<file path="config.mk">
export PLATFORM = asap7
export DESIGN_NAME = barret_reduce_pipe
export DESIGN_NICKNAME = d
export VERILOG_FILES = /design/src/rtl/barret_reduce_pipe.sv
export SDC_FILE = /design/constraint.sdc
export NUM_CORES = 1
export LEC_CHECK = 0
export ABC_AREA = 1
export BUFFER_PORTS_ARGS = -buffer_cell BUFx3_ASAP7_75t_R
export CAP_MARGIN = 20
export CORE_ASPECT_RATIO = 0.6
export CORE_UTILIZATION = 64
export CORNER = BC
export CTS_BUF_LIST = BUFx4_ASAP7_75t_R
export DETAILED_ROUTE_END_ITERATION = 16
export PLACE_DENSITY_LB_ADDON = 0.2
export RECOVER_POWER = 100
export SYNTH_ARGS = -nofsm -noshare
export SYNTH_HDL_FRONTEND = slang
export SYNTH_SLANG_ARGS = --single-unit
</file>
<file path="constraint.sdc">
# times in ps, capacitances in fF
create_clock -name clk -period 762 [get_ports clk]
set_clock_uncertainty 5 [all_clocks]
set_input_delay 38.1 -clock clk [delete_from_list [all_inputs] [get_ports clk]]
set_output_delay 38.1 -clock clk [all_outputs]
set_load 1 [all_outputs]
</file>
<file path="src/rtl/barret_reduce_pipe.sv">
// Pipelined Barrett reducer: dout_r = din_a mod Q for odd Q, 3-cycle latency, valid/ready with backpressure.
// Optional feature macro: BARRET_RANGE_CHK_EN adds out_oor (operand >= Q*Q), pipelined with the data.
module barret_reduce_pipe #(
  parameter int Q  = 877,
  parameter int QW = $clog2(Q),
  parameter int DW = 19,
  parameter int KW = 2 * QW
) (
  input  logic          clk,
  input  logic          rst,
  input  logic          in_valid,
  output logic          in_ready,
  input  logic [DW-1:0] din_a,
  output logic          out_valid,
  input  logic          out_ready,
  output logic [QW-1:0] dout_r
`ifdef BARRET_RANGE_CHK_EN
  ,
  output logic          out_oor
`endif
);

  localparam int PW = DW + KW;
  localparam int MW = DW + QW;
  localparam int TW = QW + 2;

  localparam logic [63:0] Q_64  = 64'(Q);
  localparam logic [63:0] MU_64 = (64'd1 << KW) / Q_64;
  localparam logic [KW-1:0] MU  = MU_64[KW-1:0];
  localparam logic [QW-1:0] Q_W = Q_64[QW-1:0];
  localparam logic [MW-1:0] Q_M = {{DW{1'b0}}, Q_W};
  localparam logic [TW-1:0] Q_T  = {2'b00, Q_W};
  localparam logic [TW-1:0] Q2_T = {1'b0, Q_W, 1'b0};

  // t < 3Q, so at most two subtractions of Q bring it into [0, Q-1]
  function automatic logic [QW-1:0] final_correct(input logic [TW-1:0] t);
    logic [TW-1:0] r;
    if (t >= Q2_T) begin
      r = t - Q2_T;
    end else if (t >= Q_T) begin
      r = t - Q_T;
    end else begin
      r = t;
    end
    return QW'(r);
  endfunction

  logic          v1_r, v2_r;
  logic [DW-1:0] x1_r;
  logic [PW-1:0] p1_r;
  logic [TW-1:0] t2_r;
  logic          stall_s, en1_s, en2_s, en3_s, in_xfer_s;
  logic [PW-1:0] p_s;
  logic [DW-1:0] q_est_s;
  logic [MW-1:0] qq_s;
  logic [TW-1:0] t_s;

  // A stage may load whenever it is empty or the stage after it moves, so bubbles collapse under stall
  assign stall_s   = out_valid & ~out_ready;
  assign en3_s     = ~stall_s;
  assign en2_s     = ~v2_r | en3_s;
  assign en1_s     = ~v1_r | en2_s;
  assign in_ready  = en3_s;
  assign in_xfer_s = in_valid & en3_s;

  assign p_s     = {{KW{1'b0}}, din_a} * {{DW{1'b0}}, MU};
  assign q_est_s = DW'(p1_r >> KW);
  assign qq_s    = {{QW{1'b0}}, q_est_s} * Q_M;
  assign t_s     = TW'({{QW{1'b0}}, x1_r} - qq_s);

`ifdef BARRET_RANGE_CHK_EN
  localparam logic [63:0] QQ_64 = Q_64 * Q_64;
  logic oor1_r, oor2_r;
  logic oor_s;
  assign oor_s = ({{(64-DW){1'b0}}, din_a} >= QQ_64);
`endif

  // Stage 1: operand and its product with MU
  always_ff @(posedge clk or posedge rst) begin
    if (rst) begin
      v1_r <= 1'b0;
      x1_r <= {DW{1'b0}};
      p1_r <= {PW{1'b0}};
`ifdef BARRET_RANGE_CHK_EN
      oor1_r <= 1'b0;
`endif
    end else if (en1_s) begin
      v1_r <= in_xfer_s;
      if (in_xfer_s) begin
        x1_r <= din_a;
        p1_r <= p_s;
`ifdef BARRET_RANGE_CHK_EN
        oor1_r <= oor_s;
`endif
      end
    end
  end

  // Stage 2: partial remainder t = x - floor(p / 2^k) * Q
  always_ff @(posedge clk or posedge rst) begin
    if (rst) begin
      v2_r <= 1'b0;
      t2_r <= {TW{1'b0}};
`ifdef BARRET_RANGE_CHK_EN
      oor2_r <= 1'b0;
`endif
    end else if (en2_s) begin
      v2_r <= v1_r;
      if (v1_r) begin
        t2_r <= t_s;
`ifdef BARRET_RANGE_CHK_EN
        oor2_r <= oor1_r;
`endif
      end
    end
  end

  // Stage 3: final correction into [0, Q-1]; held while the consumer stalls
  always_ff @(posedge clk or posedge rst) begin
    if (rst) begin
      out_valid <= 1'b0;
      dout_r    <= {QW{1'b0}};
`ifdef BARRET_RANGE_CHK_EN
      out_oor   <= 1'b0;
`endif
    end else if (en3_s) begin
      out_valid <= v2_r;
      if (v2_r) begin
        dout_r <= final_correct(t2_r);
`ifdef BARRET_RANGE_CHK_EN
        out_oor <= oor2_r;
`endif
      end
    end
  end

endmodule

</file>
==> impl_results.md <==
- Via count: 7595
- Total track usage: 10.9%
- Root Driver: BUFx4
- Synth top area cells: DFFASRHQNx1 (15%), XOR2x2 (15%), FAx1 (15%)
- Layout cell share with drive strength beyond 1: 25.0%
- Port Buf Inserts: 34
- Number of buffers added for setup after CTS: 0
- Sequential fraction of the synthesis area: 15.5%
- Die area: 239 um^2
- Drt drc: 0
- 1st-pass router iterations: 3
- Synth async-reset ratio: 100%
- Initial DRC Count: 104
- Critical Path Source Type: register
- Diode count: 0
- Grt total ovfl: 0
- Worst skew pair latency: 46 ps
- Ports: 35
- Path depth of the worst reg2reg path: 17
- Ys flop type: DFFASRHQNx1
- Max cap viols: 0
- Total wire length: 2000 um
- H-tree depth: 2
- HP Start: din_a[0]
- CP Data Required Time: 788 ps
- Layout area overhead: 4.60%
- Post-synth top area cell: DFFASRHQNx1
- Clk buf depth: 2
- # clock sinks: 47
- Synth Register Bits: 47
- Status: finished clean
- Synth top area share: 15.5%
- Routed Antenna Nets: 0
- Post-Syn Area: 115 um^2
- Top-count cell post-synth: INVx1
- WHS Path Cells: 2
- Core area: 177 um^2
- Element type at the critical path end: register
- Mean number of vias per cell: 6.86
- Worst-path clk slew: 25 ps
- RSZ-0062 raised after global routing: no
- Number of global-route vias before repair: 7008
- Tcrit/Tclk final: 64.0%
- Total negative slack: 0 ps
- Die height: 12.4 um
- Critical Path Source: p1_r[20]
- CTS buffer count: 5
- Die X: 19.3 um
- Tightest Pin Transition: 185 ps
- Final hold vios: 0
- Min-Delay Path Class: in -> reg
- CTS tree: built
- Yosys cell types: 33
- Post_cts resized: 0
- Synth Instances: 973
- F_max: 2050 MHz
- Max Slew Vio Count: 0
- Global-route wire length before repair: 3370 um
- Initial core utilization: 65.1%
- Avg WL per Cell: 1.81 um
- Std cell rows: 38
- Largest net degree at the start of global routing: 48
- RR Startpoint: p1_r[20]
- Nets: 1137
- Final setup fails: 0
- Yosys warns: 1
- Cts hold-fix bufs: 0
- Fin crit period: 487 ps
- GPL Wtd Cong: 0.634
- Hpwl dp: 1760 um
- Crit path max fanout: 7
- Synth cell count leaders: INVx1 (178), NOR2x1 (116), NAND2x1 (108), XOR2x2 (108), FAx1 (84)
- Syn avg cell area: 0.118 um^2
- Crit Path Category: reg -> reg
- Relative slew slack: 42.1%
- Critical Path AT: 513 ps
## state kept, by name, indices dropped and copies added (netlist names)
signal,count
t2_r,12
x1_r,12
dout_r,10
p1_r,10
out_valid,1
v1_r,1
v2_r,1
## routing by layer
| metal | wire length, um | share of wire [%] | GRT usage (%) | vias to the layer above |
|---|---|---|---|---|
| M1 | - | - | - | 2834 |
| M3 | 791 | 39 | 17.4 | 520 |
| M2 | 845 | 42 | 31.6 | 4215 |
| M5 | 26 | 1.3 | 1.08 | 0 |
| M7 | 0 | 0 | 0 | - |
| M6 | 0 | 0 | 0 | 0 |
| M4 | 341 | 17 | 4.05 | 26 |
## worst paths after layout
kind | endpoint | slack (ps)
worst max-delay path | t2_r[10] | 275
worst min-delay path | x1_r[0] | 6
worst max register to register | t2_r[10] | 275
worst min register to register | dout_r[9] | 33
max in group asynchronous | p1_r[29] | 682
min in group asynchronous | out_valid | 19
## cells in the final DEF, fill, tap and decap left out, types with 3 or more instances in the layout
cell,n
NAND3x1,7
OAI21x1,44
AOI22x1,3
NOR2x1,116
NOR3x1,4
AO22x1,3
OA21x2,14
AND3x1,14
DFFASRHQNx1,47
XNOR2x2,25
AO21x1,66
XOR2x2,108
INVx2,4
MAJx2,5
FAx1,84
BUFx4,5
BUFx2,15
AND2x2,53
AOI21x1,42
BUFx3,20
NAND2x1,108
INVx1,179
TIEHIx1,47
OAI22x1,4
## kinds of logic (layout without fill, tap and decap cells)
logic type | count (synthesis) | count (layout) | share of synthesized area [%]
other cells | 1 | 47 | 0.0380
flops | 47 | 47 | 15.5
compound gates | 179 | 179 | 16.5
fa+ha+maj | 89 | 89 | 15.5
xor+xnor | 135 | 135 | 18.9
simple gates | 310 | 310 | 24.5
buf+inv | 212 | 224 | 9.07
## worst max-delay path, cell delays in order, from the launching register on
cell	delay, ps
DFFASRHQNx1	61
INVx1	36
FAx1	51
OR2x2	22
FAx1	40
INVx1	15
FAx1	28
AO22x1	27
OA22x2	20
FAx1	22
INVx1	17
FAx1	26
NAND3x1	14
AOI22x1	18
NAND2x1	13
AO22x1	23
XOR2x2	24
AO21x1	13
## metrics by stage
stage / util, % / hold WS, ps / cells / cell area (um^2) / setup slack, ps
finish: 68.0 / 5.86 / 1107 / 120 / 275
global route: 68.0 / 6.21 / 1107 / 120 / 254
CTS: 68.2 / 6.96 / 1107 / 121 / 298
detailed placement: 67.8 / 33.4 / 1099 / 120 / 291
global placement: 67.8 / 32.8 / 1099 / 120 / 297
floorplan: - / 31.9 / 1019 / 117 / 314
## area by class of cell
class	count	area, um^2
Timing Repair Buffer	35	2.84
Clock inverter	3	0.190
Multi-Input combinational cell	713	86.7
Tie cell	47	2.06
Fill cell	1016	56.5
Inverter	181	7.95
Sequential cell	47	17.8
Clock buffer	5	0.510
Tap cell	76	2.22
Power is left out: the tool's default activity adds up to more than one toggle a clock period on the data nets, which glitch-free logic cannot reach.
